Note: the PDK is modified. The flow below ran on IHP SG13G2 with a modified .lib file, in which the cells' delays, pin capacitances and power were randomly rescaled. The results are therefore not those of the original IHP SG13G2. The other PDK files (.lef, .gds, wire RC) are unchanged.

File: src/rtl/mem_arbiter_pkg.sv
// Shared definitions for the instruction/data BRAM arbiter: requester owner
// encoding, byte-enable constants and a small helper.
package mem_arbiter_pkg;

   typedef enum logic {
      OWN_IF = 1'b0,
      OWN_D  = 1'b1
   } owner_e;

   localparam logic [3:0] WE_NONE = 4'b0000;
   localparam logic [3:0] WE_WORD = 4'b1111;

   // A data access with no byte enables is a load and expects a response.
   function automatic logic is_read(input logic [3:0] we);
      return (we == WE_NONE);
   endfunction

endpackage

File: src/rtl/mem_arbiter_resp_tag_pipe.sv
// Tracks outstanding memory accesses: one {valid, owner} tag per cycle of
// memory latency, so read data can be routed back to whoever issued it.
module resp_tag_pipe
   import mem_arbiter_pkg::*;
#(
   parameter int MEM_LAT = 1
) (
   input  logic   clk,
   input  logic   reset,
   input  logic   push_valid,
   input  owner_e push_owner,
   output logic   out_valid,
   output owner_e out_owner
);

   logic [MEM_LAT-1:0] valid_r;
   logic [MEM_LAT-1:0] owner_r;

   // Shift tags one stage per cycle; reset drops every in-flight read.
   always_ff @(posedge clk or negedge reset) begin
      if (!reset) begin
         valid_r <= '0;
         owner_r <= '0;
      end else begin
         valid_r[0] <= push_valid;
         owner_r[0] <= push_owner;
         for (int i = 1; i < MEM_LAT; i++) begin
            valid_r[i] <= valid_r[i-1];
            owner_r[i] <= owner_r[i-1];
         end
      end
   end

   assign out_valid = valid_r[MEM_LAT-1];
   assign out_owner = owner_e'(owner_r[MEM_LAT-1]);

endmodule

File: src/rtl/mem_arbiter.sv
// Single-port BRAM arbiter between fetch and load/store: zero-cycle grants,
// data priority with a fetch starvation guard, in-order response routing.
module mem_arbiter
   import mem_arbiter_pkg::*;
#(
   parameter int XLEN       = 32,
   parameter int ADDR_W     = 14,
   parameter int MEM_LAT    = 1,
   parameter int STARVE_MAX = 3
) (
   input  logic              clk,
   input  logic              reset,
   input  logic              if_req,
   input  logic [XLEN-1:0]   if_addr,
   output logic              if_gnt,
   output logic              if_rvalid,
   output logic [XLEN-1:0]   if_rdata,
   input  logic              d_req,
   input  logic [3:0]        d_we,
   input  logic [XLEN-1:0]   d_addr,
   input  logic [XLEN-1:0]   d_wdata,
   output logic              d_gnt,
   output logic              d_rvalid,
   output logic [XLEN-1:0]   d_rdata,
   output logic              mem_en,
   output logic [3:0]        mem_we,
   output logic [ADDR_W-1:0] mem_addr,
   output logic [XLEN-1:0]   mem_wdata,
   input  logic [XLEN-1:0]   mem_rdata,
   output logic              if_stall,
   output logic [31:0]       stall_cnt
);

   localparam int SC_W = (STARVE_MAX < 1) ? 1 : $clog2(STARVE_MAX + 1);
   localparam logic [SC_W-1:0] STARVE_LIM = SC_W'(STARVE_MAX);
   localparam logic [SC_W-1:0] STARVE_ONE = SC_W'(1);

   logic [SC_W-1:0] starve_cnt_r;
   logic [31:0]     stall_cnt_r;
   logic            starve_hit_s;
   logic            if_gnt_s;
   logic            d_gnt_s;
   logic            push_valid_s;
   owner_e          push_owner_s;
   logic            tag_valid_s;
   owner_e          tag_owner_s;
   logic            unused_addr_s;

   // Data normally wins; fetch wins once it has lost STARVE_MAX times in a row.
   assign starve_hit_s = (starve_cnt_r == STARVE_LIM);
   assign d_gnt_s      = reset & d_req & ~(if_req & starve_hit_s);
   assign if_gnt_s     = reset & if_req & ~d_gnt_s;

   assign if_gnt   = if_gnt_s;
   assign d_gnt    = d_gnt_s;
   assign if_stall = if_req & ~if_gnt_s;
   assign stall_cnt = stall_cnt_r;

   // Drive the memory port from whichever requester holds the grant.
   always_comb begin
      mem_en    = if_gnt_s | d_gnt_s;
      mem_we    = WE_NONE;
      mem_addr  = '0;
      mem_wdata = '0;
      if (d_gnt_s) begin
         mem_we    = d_we;
         mem_addr  = d_addr[ADDR_W+1:2];
         mem_wdata = d_wdata;
      end else if (if_gnt_s) begin
         mem_addr  = if_addr[ADDR_W+1:2];
      end else begin
         mem_addr  = '0;
      end
   end

   assign unused_addr_s = ^{if_addr[XLEN-1:ADDR_W+2], if_addr[1:0],
                            d_addr[XLEN-1:ADDR_W+2], d_addr[1:0]};

   // Stores occupy the port but push an invalid tag: they never respond.
   assign push_valid_s = if_gnt_s | (d_gnt_s & is_read(d_we));
   assign push_owner_s = d_gnt_s ? OWN_D : OWN_IF;

   resp_tag_pipe #(
      .MEM_LAT (MEM_LAT)
   ) u_tag_pipe (
      .clk        (clk),
      .reset      (reset),
      .push_valid (push_valid_s),
      .push_owner (push_owner_s),
      .out_valid  (tag_valid_s),
      .out_owner  (tag_owner_s)
   );

   assign if_rvalid = tag_valid_s & (tag_owner_s == OWN_IF);
   assign d_rvalid  = tag_valid_s & (tag_owner_s == OWN_D);
   assign if_rdata  = if_rvalid ? mem_rdata : '0;
   assign d_rdata   = d_rvalid  ? mem_rdata : '0;

   // Count consecutive data wins over a waiting fetch; any fetch win or idle fetch clears it.
   always_ff @(posedge clk or negedge reset) begin
      if (!reset) begin
         starve_cnt_r <= '0;
      end else if (if_gnt_s || !if_req) begin
         starve_cnt_r <= '0;
      end else if (d_gnt_s && !starve_hit_s) begin
         starve_cnt_r <= starve_cnt_r + STARVE_ONE;
      end else begin
         starve_cnt_r <= starve_cnt_r;
      end
   end

   // Saturating count of fetch stall cycles.
   always_ff @(posedge clk or negedge reset) begin
      if (!reset) begin
         stall_cnt_r <= 32'h0000_0000;
      end else if (if_stall && (stall_cnt_r != 32'hFFFF_FFFF)) begin
         stall_cnt_r <= stall_cnt_r + 32'h0000_0001;
      end else begin
         stall_cnt_r <= stall_cnt_r;
      end
   end

endmodule

File: config.mk
export PLATFORM = ihp-sg13g2
export DESIGN_NAME = mem_arbiter
export DESIGN_NICKNAME = d
export VERILOG_FILES = /design/src/rtl/mem_arbiter_pkg.sv /design/src/rtl/mem_arbiter_resp_tag_pipe.sv /design/src/rtl/mem_arbiter.sv
export SDC_FILE = /design/constraint.sdc
export NUM_CORES = 1
export LEC_CHECK = 0
export BUFFER_PORTS_ARGS = -buffer_cell sg13g2_buf_4
export CAP_MARGIN = 25
export CORE_UTILIZATION = 42
export CTS_BUF_LIST = sg13g2_buf_8
export CTS_CLUSTER_SIZE = 7
export DETAILED_ROUTE_END_ITERATION = 7
export LIB_FILES = /design/modified/sg13g2_stdcell_typ_1p20V_25C.lib
export PLACE_DENSITY = 0.92
export REMOVE_ABC_BUFFERS = 1
export SYNTH_ARGS = -nofsm -noshare
export SYNTH_HDL_FRONTEND = slang
export SYNTH_HIERARCHICAL = 1
export SYNTH_SLANG_ARGS = --single-unit
File: constraint.sdc
create_clock -name clk -period 3.5 [get_ports clk]
set_input_delay 0.7 -clock clk [delete_from_list [all_inputs] [get_ports clk]]
set_output_delay 0.7 -clock clk [all_outputs]
set_load 0.005 [all_outputs]
File: ihp-sg13g2_excerpts/config.mk
# From ihp-sg13g2/config.mk (excerpt)
# The design's config.mk overrides what is set with ?=.
export DONT_USE_CELLS += \
sg13g2_lgcp_1 \
sg13g2_sighold \
sg13g2_slgcp_1 \
sg13g2_dfrbp_2
export IO_PLACER_V ?= Metal2
export IO_PLACER_H ?= Metal3
export CORE_MARGIN ?= 17.5
export PLACE_DENSITY ?= 0.65
export MIN_ROUTING_LAYER    ?= Metal2
export MAX_ROUTING_LAYER    ?= Metal5
File: ihp-sg13g2_excerpts/tech.lef
# From ihp-sg13g2/lef/sg13g2_tech.lef (excerpt)
LAYER Metal2
  TYPE ROUTING ;
  DIRECTION VERTICAL ;
  PITCH 0.48 ;
  WIDTH 0.20 ;
END Metal2
LAYER Metal3
  TYPE ROUTING ;
  DIRECTION HORIZONTAL ;
  PITCH 0.42 ;
  WIDTH 0.20 ;
END Metal3
LAYER Metal4
  TYPE ROUTING ;
  DIRECTION VERTICAL ;
  PITCH 0.48 ;
  WIDTH 0.20 ;
END Metal4
LAYER Metal5
  TYPE ROUTING ;
  DIRECTION HORIZONTAL ;
  PITCH 0.42 ;
  WIDTH 0.20 ;
END Metal5
# From ihp-sg13g2/lef/sg13g2_stdcell.lef (excerpt)
SITE CoreSite
  CLASS CORE ;
  SIZE 0.48 BY 3.78 ;
END CoreSite
File: ihp-sg13g2_excerpts/setRC.tcl
# From ihp-sg13g2/setRC.tcl (excerpt)
# Resistance in kohm and capacitance in pF, per um of wire. Final timing uses extracted values instead.
set_layer_rc -layer Metal2 -resistance 2.53519E-03 -capacitance 1.69121E-04
set_layer_rc -layer Metal3 -resistance 1.54329E-03 -capacitance 1.82832E-04
set_layer_rc -layer Metal4 -resistance 6.31424E-04 -capacitance 1.66454E-04
set_layer_rc -layer Metal5 -resistance 6.84051E-04 -capacitance 8.57431E-05
set_wire_rc -signal -resistance 2.07259E-03 -capacitance 1.73072E-04
set_wire_rc -clock -resistance 2.48603E-03 -capacitance 1.44812E-04
File: ihp-sg13g2_excerpts/modified/cells.lib
/* Modified .lib (not the original IHP SG13G2 values) */
/* Excerpt of the modified library that the flow read. It holds, for a selection of cell families,
   the type with the most total area after synthesis of the first run. Some cells of the worst setup
   path after synthesis of the first run are included. Delay tables are given for some arcs of that
   path, cut to the rows and columns near its slews and loads. Of an arc's conditions, only those
   that set its delay on the path are kept. Further tables are examples, with their first few index
   points only. Everything else is left out. */
/* /design/modified/sg13g2_stdcell_typ_1p20V_25C.lib (modified) */
library (sg13g2_stdcell_typ_1p20V_25C) {
  delay_model : table_lookup;
  capacitive_load_unit (1,pf);
  leakage_power_unit : "1pW";
  time_unit : "1ns";
  voltage_unit : "1V";
  nom_voltage : 1.2;
  power_lut_template (POWER_7x7ds1) {
    variable_1 : input_transition_time;
    variable_2 : total_output_net_capacitance;
  }
  lu_table_template (TIMING_DELAY_7x7ds1) {
    variable_1 : input_net_transition;
    variable_2 : total_output_net_capacitance;
  }
  power_lut_template (passive_POWER_7x1ds1) {
    variable_1 : input_transition_time;
  }
  cell (sg13g2_a22oi_1) {
    area : 10.8486;
    cell_leakage_power : 158.306;
    pin (Y) {
      direction : "output";
      function : "!((A1*A2)+(B1*B2))";
      timing () {
        related_pin : "B1";
        timing_sense : negative_unate;
        timing_type : combinational;
        when : "(A1 * !A2)";
        cell_rise (TIMING_DELAY_7x7ds1) {
          index_1 ("0.0966, 0.174, 0.3294");
          index_2 ("0.001, 0.0234");
          values ( \
            "0.096353, 0.24775", \
            "0.119298, 0.285597", \
            "0.15114, 0.353224" \
          );
        }
      }
    }
    pin (A1) {
      direction : "input";
      capacitance : 0.002576;
    }
    pin (A2) {
      direction : "input";
      capacitance : 0.00256942;
    }
    pin (B1) {
      direction : "input";
      capacitance : 0.00252143;
    }
    pin (B2) {
      direction : "input";
      capacitance : 0.00250277;
    }
  }
  cell (sg13g2_and2_1) {
    area : 9.072;
    cell_leakage_power : 227.056;
    pin (X) {
      direction : "output";
      function : "(A*B)";
      timing () {
        related_pin : "A";
        timing_sense : positive_unate;
        timing_type : combinational;
        cell_rise (TIMING_DELAY_7x7ds1) {
          index_1 ("0.0186, 0.0966");
          index_2 ("0.001, 0.0234, 0.039");
          values ( \
            "0.0669605, 0.136433, 0.180573", \
            "0.0994721, 0.169927, 0.213991" \
          );
        }
      }
      internal_power () {
        related_pin : "B";
        rise_power (POWER_7x7ds1) {
          index_1 ("0.0186, 0.0966, 0.174");
          index_2 ("0.001, 0.0234");
          values ( \
            "0.0100918, 0.0106115", \
            "0.00977339, 0.0102387", \
            "0.00971539, 0.0101032" \
          );
        }
      }
    }
    pin (A) {
      direction : "input";
      capacitance : 0.00236458;
    }
    pin (B) {
      direction : "input";
      capacitance : 0.00235859;
    }
  }
  cell (sg13g2_buf_1) {
    area : 7.2576;
    cell_leakage_power : 124.658;
    pin (X) {
      direction : "output";
      function : "A";
      timing () {
        related_pin : "A";
        timing_sense : positive_unate;
        timing_type : combinational;
        cell_fall (TIMING_DELAY_7x7ds1) {
          index_1 ("0.0186, 0.0966, 0.174");
          index_2 ("0.0234, 0.039");
          values ( \
            "0.129469, 0.171329", \
            "0.170563, 0.212502", \
            "0.196157, 0.238226" \
          );
        }
      }
    }
    pin (A) {
      direction : "input";
      capacitance : 0.0026029;
    }
  }
  cell (sg13g2_dfrbpq_1) {
    area : 48.9888;
    cell_leakage_power : 806.615;
    pin (Q) {
      direction : "output";
      function : "IQ";
      timing () {
        related_pin : "CLK";
        timing_sense : non_unate;
        timing_type : rising_edge;
        cell_rise (TIMING_DELAY_7x7ds1) {
          index_1 ("0.0186, 0.0966, 0.174");
          index_2 ("0.001, 0.0234, 0.039");
          values ( \
            "0.128176, 0.181676, 0.217195", \
            "0.158984, 0.212956, 0.24857", \
            "0.180033, 0.233905, 0.26951" \
          );
        }
      }
    }
    pin (CLK) {
      direction : "input";
      capacitance : 0.00335131;
      internal_power () {
        rise_power (passive_POWER_7x1ds1) {
          index_1 ("0.0186, 0.0966");
          values ( \
            "0.00994212, 0.00959445" \
          );
        }
      }
    }
    pin (D) {
      direction : "input";
      capacitance : 0.00171774;
    }
    pin (RESET_B) {
      direction : "input";
      capacitance : 0.00615486;
    }
    ff (IQ,IQN) {
      clear : "RESET_B'";
      clocked_on : "CLK";
      next_state : "D";
    }
  }
  cell (sg13g2_inv_1) {
    area : 5.4432;
    cell_leakage_power : 56.0728;
    pin (Y) {
      direction : "output";
      function : "!(A)";
      timing () {
        related_pin : "A";
        timing_sense : negative_unate;
        timing_type : combinational;
        cell_fall (TIMING_DELAY_7x7ds1) {
          index_1 ("0.0186, 0.0966");
          index_2 ("0.001, 0.0234");
          values ( \
            "0.0274396, 0.0995645", \
            "0.0547642, 0.162633" \
          );
        }
      }
    }
    pin (A) {
      direction : "input";
      capacitance : 0.00346961;
    }
  }
  cell (sg13g2_mux2_1) {
    area : 18.144;
    cell_leakage_power : 197.071;
    pin (X) {
      direction : "output";
      function : "(!S*A0)+(S*A1)";
      timing () {
        related_pin : "A0";
        timing_sense : positive_unate;
        timing_type : combinational;
        cell_rise (TIMING_DELAY_7x7ds1) {
          index_1 ("0.0186, 0.0966");
          index_2 ("0.001, 0.0234, 0.039");
          values ( \
            "0.0676534, 0.128128, 0.16614", \
            "0.0980647, 0.158824, 0.196918" \
          );
        }
      }
    }
    pin (A0) {
      direction : "input";
      capacitance : 0.00244688;
    }
    pin (A1) {
      direction : "input";
      capacitance : 0.00253846;
    }
    pin (S) {
      direction : "input";
      capacitance : 0.00444427;
    }
  }
  cell (sg13g2_nand2_1) {
    area : 7.2576;
    pin (Y) {
      direction : "output";
      function : "!(A*B)";
      timing () {
        related_pin : "B";
        timing_sense : negative_unate;
        timing_type : combinational;
        cell_fall (TIMING_DELAY_7x7ds1) {
          index_1 ("0.0186, 0.0966, 0.174");
          index_2 ("0.001, 0.0234, 0.039");
          values ( \
            "0.0441767, 0.161501, 0.241742", \
            "0.0752149, 0.207976, 0.289205", \
            "0.0932037, 0.247412, 0.332643" \
          );
        }
      }
    }
    pin (A) {
      direction : "input";
      capacitance : 0.00268391;
    }
    pin (B) {
      direction : "input";
      capacitance : 0.00276965;
    }
  }
  cell (sg13g2_nand4_1) {
    area : 10.8864;
    cell_leakage_power : 74.1732;
    pin (Y) {
      direction : "output";
      function : "!(A*B*C*D)";
    }
    pin (A) {
      direction : "input";
      capacitance : 0.00267006;
    }
    pin (B) {
      direction : "input";
      capacitance : 0.00279962;
    }
    pin (C) {
      direction : "input";
      capacitance : 0.00281704;
    }
    pin (D) {
      direction : "input";
      capacitance : 0.00278939;
    }
  }
  cell (sg13g2_nor2_1) {
    area : 7.2576;
    cell_leakage_power : 121.898;
    pin (Y) {
      direction : "output";
      function : "!(A+B)";
    }
    pin (A) {
      direction : "input";
      capacitance : 0.00349678;
    }
    pin (B) {
      direction : "input";
      capacitance : 0.00335692;
    }
  }
  cell (sg13g2_nor2b_1) {
    area : 9.072;
    pin (Y) {
      direction : "output";
      function : "!(A+!B_N)";
      timing () {
        related_pin : "A";
        timing_sense : negative_unate;
        timing_type : combinational;
        cell_rise (TIMING_DELAY_7x7ds1) {
          index_1 ("0.0186, 0.0966");
          index_2 ("0.001, 0.0234, 0.039");
          values ( \
            "0.0339091, 0.161364, 0.247926", \
            "0.0559239, 0.195226, 0.281897" \
          );
        }
      }
    }
    pin (A) {
      direction : "input";
      capacitance : 0.003362;
    }
    pin (B_N) {
      direction : "input";
      capacitance : 0.00260582;
    }
  }
  cell (sg13g2_o21ai_1) {
    area : 9.072;
    cell_leakage_power : 110.177;
    pin (Y) {
      direction : "output";
      function : "!((A1+A2)*B1)";
      timing () {
        related_pin : "A1";
        timing_sense : negative_unate;
        timing_type : combinational;
        cell_rise (TIMING_DELAY_7x7ds1) {
          index_1 ("0.0186, 0.0966, 0.174");
          index_2 ("0.001, 0.0234");
          values ( \
            "0.0614942, 0.205737", \
            "0.0877204, 0.235549", \
            "0.104773, 0.261064" \
          );
        }
      }
    }
    pin (A1) {
      direction : "input";
      capacitance : 0.00313554;
    }
    pin (A2) {
      direction : "input";
      capacitance : 0.00310676;
    }
    pin (B1) {
      direction : "input";
      capacitance : 0.00298496;
    }
  }
  cell (sg13g2_or3_1) {
    area : 12.7008;
    cell_leakage_power : 165.815;
    pin (X) {
      direction : "output";
      function : "(A+B+C)";
      timing () {
        related_pin : "A";
        timing_sense : positive_unate;
        timing_type : combinational;
        cell_rise (TIMING_DELAY_7x7ds1) {
          index_1 ("0.0186, 0.0966, 0.174");
          index_2 ("0.001, 0.0234");
          values ( \
            "0.0477717, 0.0978258", \
            "0.0780271, 0.128373", \
            "0.0985969, 0.149751" \
          );
        }
      }
    }
    pin (A) {
      direction : "input";
      capacitance : 0.00215321;
    }
    pin (B) {
      direction : "input";
      capacitance : 0.00209793;
    }
    pin (C) {
      direction : "input";
      capacitance : 0.00199456;
    }
  }
  cell (sg13g2_xnor2_1) {
    area : 14.5152;
    cell_leakage_power : 286.307;
    pin (Y) {
      direction : "output";
      function : "!(A^B)";
      timing () {
        related_pin : "A";
        timing_sense : non_unate;
        timing_type : combinational;
        cell_rise (TIMING_DELAY_7x7ds1) {
          index_1 ("0.0186, 0.0966, 0.174");
          index_2 ("0.001, 0.0234");
          values ( \
            "0.0663632, 0.227426", \
            "0.0999641, 0.266671", \
            "0.120838, 0.300568" \
          );
        }
      }
      internal_power () {
        related_pin : "B";
        rise_power (POWER_7x7ds1) {
          index_1 ("0.0186, 0.0966");
          index_2 ("0.001, 0.0234");
          values ( \
            "0.00875013, 0.00871376", \
            "0.00837922, 0.00855263" \
          );
        }
      }
    }
    pin (A) {
      direction : "input";
      capacitance : 0.00618397;
    }
    pin (B) {
      direction : "input";
      capacitance : 0.00559714;
    }
  }
}
(results with the modified .lib)
* Cells and area after synthesis of the first run, for the excerpt's cell types
** Cells by type
- dfrbpq_1 :: count 36, area of all instances 1763.6 um^2
- and2_1 :: count 109, area of all instances 988.8 um^2
- xnor2_1 :: count 18, area of all instances 261.3 um^2
- nand4_1 :: count 15, area of all instances 163.3 um^2
- a22oi_1 :: count 15, area of all instances 162.7 um^2
- nand2_1 :: count 18, area of all instances 130.6 um^2
- inv_1 :: count 21, area of all instances 114.3 um^2
- buf_1 :: count 14, area of all instances 101.6 um^2
- nor2_1 :: count 12, area of all instances 87.1 um^2
- nor2b_1 :: count 7, area of all instances 63.5 um^2
- mux2_1 :: count 2, area of all instances 36.3 um^2
- o21ai_1 :: count 3, area of all instances 27.2 um^2
- or3_1 :: count 1, area of all instances 12.7 um^2
- other types (13) :: count 50, area of all instances 553.4 um^2
- total :: count 321, area of all instances 4466.5 um^2

* Slew, load and delay along the worst setup path after synthesis of the first run
OpenSTA, ideal clock, no wires.
** Launch
- Path kind :: input -> output
- Arrival at the input port :: 0.7000 ns
** Arc by arc
- nand2_1 :: arc B->Y, edges rise->fall, slew at the input 0.0000 ns, fanout 3, load 0.0094 pF, cell delay 0.0797 ns
- nor2b_1 :: arc A->Y, edges fall->rise, slew at the input 0.0787 ns, fanout 8, load 0.0219 pF, cell delay 0.1781 ns
- nor2_1 :: arc A->Y, edges rise->fall, slew at the input 0.1900 ns, fanout 7, load 0.0170 pF, cell delay 0.1314 ns
- buf_1 :: arc A->X, edges fall->fall, slew at the input 0.0921 ns, fanout 10, load 0.0264 pF, cell delay 0.1762 ns
- a22oi_1 :: arc B1->Y, edges fall->rise, slew at the input 0.1070 ns, fanout 1, load 0.0035 pF, cell delay 0.1168 ns
- inv_1 :: arc A->Y, edges rise->fall, slew at the input 0.0902 ns, fanout 1, load 0.0050 pF, cell delay 0.0713 ns
** End of the path
- Arrival time :: 1.4535 ns
- Data required time :: 2.8000 ns
- Setup slack :: 1.3465 ns

(results with the modified .lib)
==> results.ini, run 1 <==
[power]
p_per_area_nw_per_um2 = 152
ir_worst_vdd_v = 0.00259
p_leak_nw = 282

[logic_synthesis]
synth.distinct_cells = 26
synth.avg_cell_area_sq_um = 13.9
syn_area_sq_um = 4470
yosysWarnings = 4
yosysSeqAreaShare = 0.395
syn_inst = 321
synth-seq-cells = 36

[floorplan]
io_pins = 288
nWellTaps = 0
die_x_um = 138
die_y_um = 138
rows = 26
initial_core_util = 0.442
core_area_sq_um = 10100
dieArea_sq_um = 19100

[setup_path]
startpoint_type = input pin
required_ps = 2800
slowest_stage = buf_1
reg2reg_slack_ps = 1850
crit_path_frequent_cell = buf_1
critPathTopFamily = buffers and inverters
r2r_start = stall_cnt[17]
critPathCaptureType = primary output
crit_chain = buf_4 -> nand2_1 -> nor2b_1 -> buf_1 -> buf_1 -> buf_1 -> a22oi_1 -> inv_1 -> buf_4
startpoint = reset
crit_type = in2out
crit_fanout = 8
reg2reg_depth = 6
timing.critical_path.arrival_ps = 2040
max_stage_delay_ps = 230
r2r-end = stall_cnt[24]
path_buf_inv = 6

[placement]
portBuffers = 251
gp_congestion = 0.663
dpl.hpwl_um = 16000
place_ws_ps = 778

[hold_path]
min_path_type = reg2reg
hold_depth = 1
min_to = stall_cnt[30]
worstHoldStart = stall_cnt[30]

[grt]
grt_pass1_wl_um = 26000
antenna_found_initial = 0
first_global_vias = 3093
track_usage = 0.126
grt_max_degree = 9
globalRoute.totalOverflow = 0

[cts]
post-cts-setup-buffer-count = 0
htree_levels = 3
clockRootBuffer = buf_8
cts_tree = built
clockBufferDepth = 2
cts_resized = 0
cts-hold-fix-buffers = 0
cts.sinks = 36
insertion_delay_ps = 220
path_clk_slew_ps = 30
cts_inserted_buffers = 9

[layout]
area_growth_syn_to_layout_pct = 88.2
nNetsFinal = 728
final.fill_count = 387
final_common_cell = buf_4
diodes = 0
final_cell_mix = 251 x buf_4, 109 x and2_1, 36 x dfrbpq_1
drive_gt1_frac = 0.441

[timing]
period_needed_ps = 2740
fin_setup_tns_ps = 0
setup_violations = 0
drv_fanout = 0
worst_slack_ps = 761
tightest_slew_ps = 661
max_clock_freq_ghz = 0.365
slew_violations = 0
relSlewSlack = 0.737
hold_viol = 0
finClkSkew_ps = 3.38
period_share = 0.782
rsz0062_at_grt = false

[outcome]
outcome = finished, final reports clean

[route]
wl_um = 18200
vias = 3292
ant_nets = 0
dr.pass1.iters = 4
via_per_inst = 5.54
drt_iter0_drc = 234
drc = 0
wl_per_cell_um = 30.6

[run]
maxCapViolations = 0

==> metrics by stage <==
stage | std cells | hold WS, ps | power [W] | util | instance area (sq um)
floorplan | 305 | 247 | 0.000678 | - | 4350
finish | 594 | 268 | 0.00128 | 0.833 | 8410
global placement | 581 | 259 | 0.000908 | 0.809 | 8170
CTS | 594 | 271 | 0.00128 | 0.833 | 8410
detailed placement | 581 | 265 | 0.000923 | 0.809 | 8170
global route | 594 | 282 | 0.00133 | 0.833 | 8410
==> where the power goes <==
part	internal (W)	switching, W
combinational	0.000217	0.000107
sequential	0.000551	0.0000435
clock	0.000233	0.000125
total	0.00100	0.000276
==> flip-flops by register name, indices dropped and copies added, names as in the netlist <==
signal and count:
stall_cnt 32, starve_cnt_r 2, u_tag_pipe/out_owner 1, u_tag_pipe/out_valid 1
==> worst max path at each step <==
stage / depth (start not counted) / to
detailed placement: 7 / if_stall
global route: 9 / mem_addr[1]
global placement: 7 / if_stall
floorplan: 5 / mem_addr[0]
finish: 9 / mem_addr[1]
CTS: 7 / if_stall
==> synthesized netlist by cell type <==
library cell | instances | area, sq um
nand2b_1 | 4 | 36.3
mux2_1 | 2 | 36.3
o21ai_1 | 3 | 27.2
nor4_2 | 1 | 21.8
a22oi_1 | 15 | 163
nor2_1 | 12 | 87.1
nor4_1 | 3 | 32.7
a221oi_1 | 2 | 29.0
and3_1 | 3 | 38.1
or3_1 | 1 | 12.7
and2_1 | 109 | 989
a21oi_1 | 6 | 54.4
xnor2_1 | 18 | 261
nand2_1 | 18 | 131
nand3_1 | 13 | 118
xor2_1 | 3 | 43.5
buf_1 | 14 | 102
a21o_1 | 3 | 38.1
a21oi_2 | 1 | 14.5
inv_1 | 21 | 114
buf_2 | 2 | 18.1
and4_1 | 5 | 72.6
nor2b_1 | 7 | 63.5
nor3_1 | 4 | 36.3
dfrbpq_1 | 36 | 1760
nand4_1 | 15 | 163
==> logic make-up after synthesis <==
| logic type | Yosys count | synth area share |
|---|---|---|
| buffers and inverters | 37 | 0.0524 |
| and+or+nand+nor | 195 | 0.403 |
| AOI/OAI and AO/OA | 30 | 0.0730 |
| muxes | 2 | 0.00812 |
| DFF | 36 | 0.395 |
| xor gates and xnor gates | 21 | 0.0682 |
==> final cells by class <==
| cell class | instances | area (sq um) | area share |
|---|---|---|---|
| multi-input combinational | 248 | 2470 | 0.294 |
| inverter | 21 | 114 | 0.0136 |
| sequential | 36 | 1760 | 0.210 |
| clock buffer | 9 | 212 | 0.0253 |
| timing repair buffer | 276 | 3820 | 0.455 |
| clock inverter | 4 | 21.8 | 0.00259 |
==> routing by layer <==
metal   vias up  global-route usage  routed length (um)
Metal2     1527               0.340                9680
Metal4        0             0.00438                 901
Metal3      136               0.182                7610
Metal5        -                   0                   0
Metal1     1629                   -                   -
Note: power is estimated with default switching activity, not from simulation.
==> run 2, diff against run 1 <==
--- a/config.mk
+++ b/config.mk
@@ -7,12 +7,12 @@
 export LEC_CHECK = 0
 export BUFFER_PORTS_ARGS = -buffer_cell sg13g2_buf_4
 export CAP_MARGIN = 25
-export CORE_UTILIZATION = 42
+export CORE_UTILIZATION = 39
 export CTS_BUF_LIST = sg13g2_buf_8
 export CTS_CLUSTER_SIZE = 7
 export DETAILED_ROUTE_END_ITERATION = 7
 export LIB_FILES = /design/modified/sg13g2_stdcell_typ_1p20V_25C.lib
-export PLACE_DENSITY = 0.92
+export PLACE_DENSITY = 0.87
 export REMOVE_ABC_BUFFERS = 1
 export SYNTH_ARGS = -nofsm -noshare
 export SYNTH_HDL_FRONTEND = slang
==> constraint.sdc (replaced) <==
create_clock -name clk -period 2.75 [get_ports clk]
set_input_delay 0.55 -clock clk [delete_from_list [all_inputs] [get_ports clk]]
set_output_delay 0.55 -clock clk [all_outputs]
set_load 0.005 [all_outputs]
(results with the modified .lib)
==> run 2 against run 1 <==
  * Flip-flop and latch count is the same
  * Largest cell class unchanged
  * Hold slack improved by 8.6 ps
  * Setup slack got worse by 280 ps
  * Sequential share of layout area did not move
  * Final cell count is the same
  * Via count decreased by 1.5%
  * Combinational power is 26% higher
  * Routed wire length rose by 0.21%
  * Highest routed layer is now Metal5
  * Non-clock buffer count did not move
  * Sequential power is 27% higher
  * Critical path type unchanged
==> results.ini, run 2 (synthesis results as in run 1) <==
[route]
wl_per_cell_um = 30.7  ; +0.21%
via_per_inst = 5.46  ; -1.5%
vias = 3241  ; -1.5%
wl_um = 18200  ; +0.21%
drc = 0  ; unchanged
ant_nets = 0  ; unchanged
drt_iter0_drc = 215  ; -8.1%
dr.pass1.iters = 5  ; +1

[cts]
path_clk_slew_ps = 30  ; about the same
clockBufferDepth = 2  ; unchanged
cts_inserted_buffers = 9  ; unchanged
cts-hold-fix-buffers = 0  ; unchanged
insertion_delay_ps = 220  ; about the same
cts.sinks = 36  ; unchanged
cts_tree = built
cts_resized = 0  ; unchanged
clockRootBuffer = buf_8
htree_levels = 3  ; unchanged
post-cts-setup-buffer-count = 0  ; unchanged

[timing]
period_needed_ps = 2260
period_share = 0.823
finClkSkew_ps = 5.71  ; +2.33 ps
drv_fanout = 0  ; unchanged
slew_violations = 0  ; unchanged
max_clock_freq_ghz = 0.442
setup_violations = 0  ; unchanged
hold_viol = 0  ; unchanged
fin_setup_tns_ps = 0  ; unchanged
relSlewSlack = 0.767  ; +0.0309
tightest_slew_ps = 583  ; -77.5 ps
rsz0062_at_grt = false

[layout]
ff_latch_area_sq_um = 1760  ; unchanged
drive_gt1_frac = 0.441  ; unchanged
nNetsFinal = 728  ; unchanged
final.fill_count = 502  ; +30%
final_cell_mix = 251 x buf_4, 109 x and2_1, 36 x dfrbpq_1
multi_input_area_sq_um = 2470  ; unchanged
final_common_cell = buf_4
diodes = 0  ; unchanged
largest_reg_flops = 32  ; unchanged
instances_no_fill = 594  ; unchanged
area_growth_syn_to_layout_pct = 88.2  ; unchanged

[setup_path]
startpoint_type = input pin
required_ps = 2200  ; -600 ps
reg2reg_depth = 6  ; unchanged
crit_fanout = 8  ; unchanged
r2r_start = stall_cnt[17]
r2r-end = stall_cnt[29]
critPathCapture = mem_addr[12]
timing.critical_path.arrival_ps = 1710  ; -330 ps
crit_type = in2out
critPathCaptureType = primary output
startpoint = reset
reg2reg_slack_ps = 1090  ; -760 ps

[grt]
grt_pass1_wl_um = 25700  ; -0.97%
metal3_usage = 0.180  ; -0.00283
first_global_vias = 3144  ; +1.6%
track_usage = 0.120  ; -0.00677
grt_max_degree = 9  ; unchanged
grt_util_metal2 = 0.314  ; -0.0255
busiest_layer = Metal2
globalRoute.totalOverflow = 0  ; unchanged
use_metal4 = 0  ; -0.00438
antenna_found_initial = 0  ; unchanged

[floorplan]
dieArea_sq_um = 20200  ; +5.7%
core_area_sq_um = 10900  ; +7.7%
io_pins = 288  ; unchanged
die_y_um = 142  ; +2.8%
rows = 27  ; +3.8%
initial_core_util = 0.411  ; -0.0317
die_x_um = 142  ; +2.8%
nWellTaps = 0  ; unchanged

[power]
p_leak_nw = 350  ; +24%
ir_worst_vdd_v = 0.00272  ; +4.9%
p_per_area_nw_per_um2 = 193  ; +27%

[hold_path]
min_path_type = reg2reg

[outcome]
outcome = finished, final reports clean

[run]
maxCapViolations = 0  ; unchanged

[placement]
gp_congestion = 0.607  ; -8.4%
portBuffers = 251  ; unchanged
placed_cells = 581  ; unchanged
dpl.hpwl_um = 16300  ; +1.7%

-- run 2: how the worst min path moves through the flow --
stage               endpoint           from  cells past startpoint  slack (ps)
6_report       stall_cnt[25]  stall_cnt[25]                      1         280
5_1_grt        stall_cnt[18]  stall_cnt[18]                      1         300
4_1_cts        stall_cnt[18]  stall_cnt[18]                      1         280
3_5_place_dp   stall_cnt[18]  stall_cnt[18]                      1         270
3_3_place_gp   stall_cnt[30]  stall_cnt[30]                      1         260
2_1_floorplan  stall_cnt[25]  stall_cnt[25]                      1         250
-- run 2: layout make-up --
class,instances,share of cell area
Inverter,21,0.0136
Clock inverter,4,0.00259
Multi-Input combinational cell,248,0.294
Sequential cell,36,0.210
Clock buffer,9,0.0253
Timing Repair Buffer,276,0.455
-- run 2: stage by stage --
stage,setup WS (ps),area [sq um],utilization,total power [W],hold slack (ps)
floorplan,50.4,4350,-,0.000863,247
global placement,536,8170,0.751,0.00116,261
detailed placement,437,8170,0.751,0.00117,269
CTS,435,8410,0.773,0.00163,279
global route,364,8410,0.773,0.00168,298
finish,486,8410,0.773,0.00162,277
-- run 2: report_power, final --
| group | internal, W | switching, W |
|---|---|---|
| Sequential | 0.000701 | 0.0000550 |
| Clock | 0.000297 | 0.000160 |
| Combinational | 0.000276 | 0.000131 |
-- run 2: worst max-delay path, cell delays in order --
cell and delay [ps]:
buf_4 80, buf_1 180, nand2_1 110, nor2_1 170, buf_1 260, a22oi_1 130, inv_1 90, buf_4 130
-- run 2: per-layer routing --
layer / part of all wire / routed length, um
Metal4: 0.026 / 479
Metal3: 0.43 / 7910
Metal5: 0.00077 / 14
Metal2: 0.54 / 9820
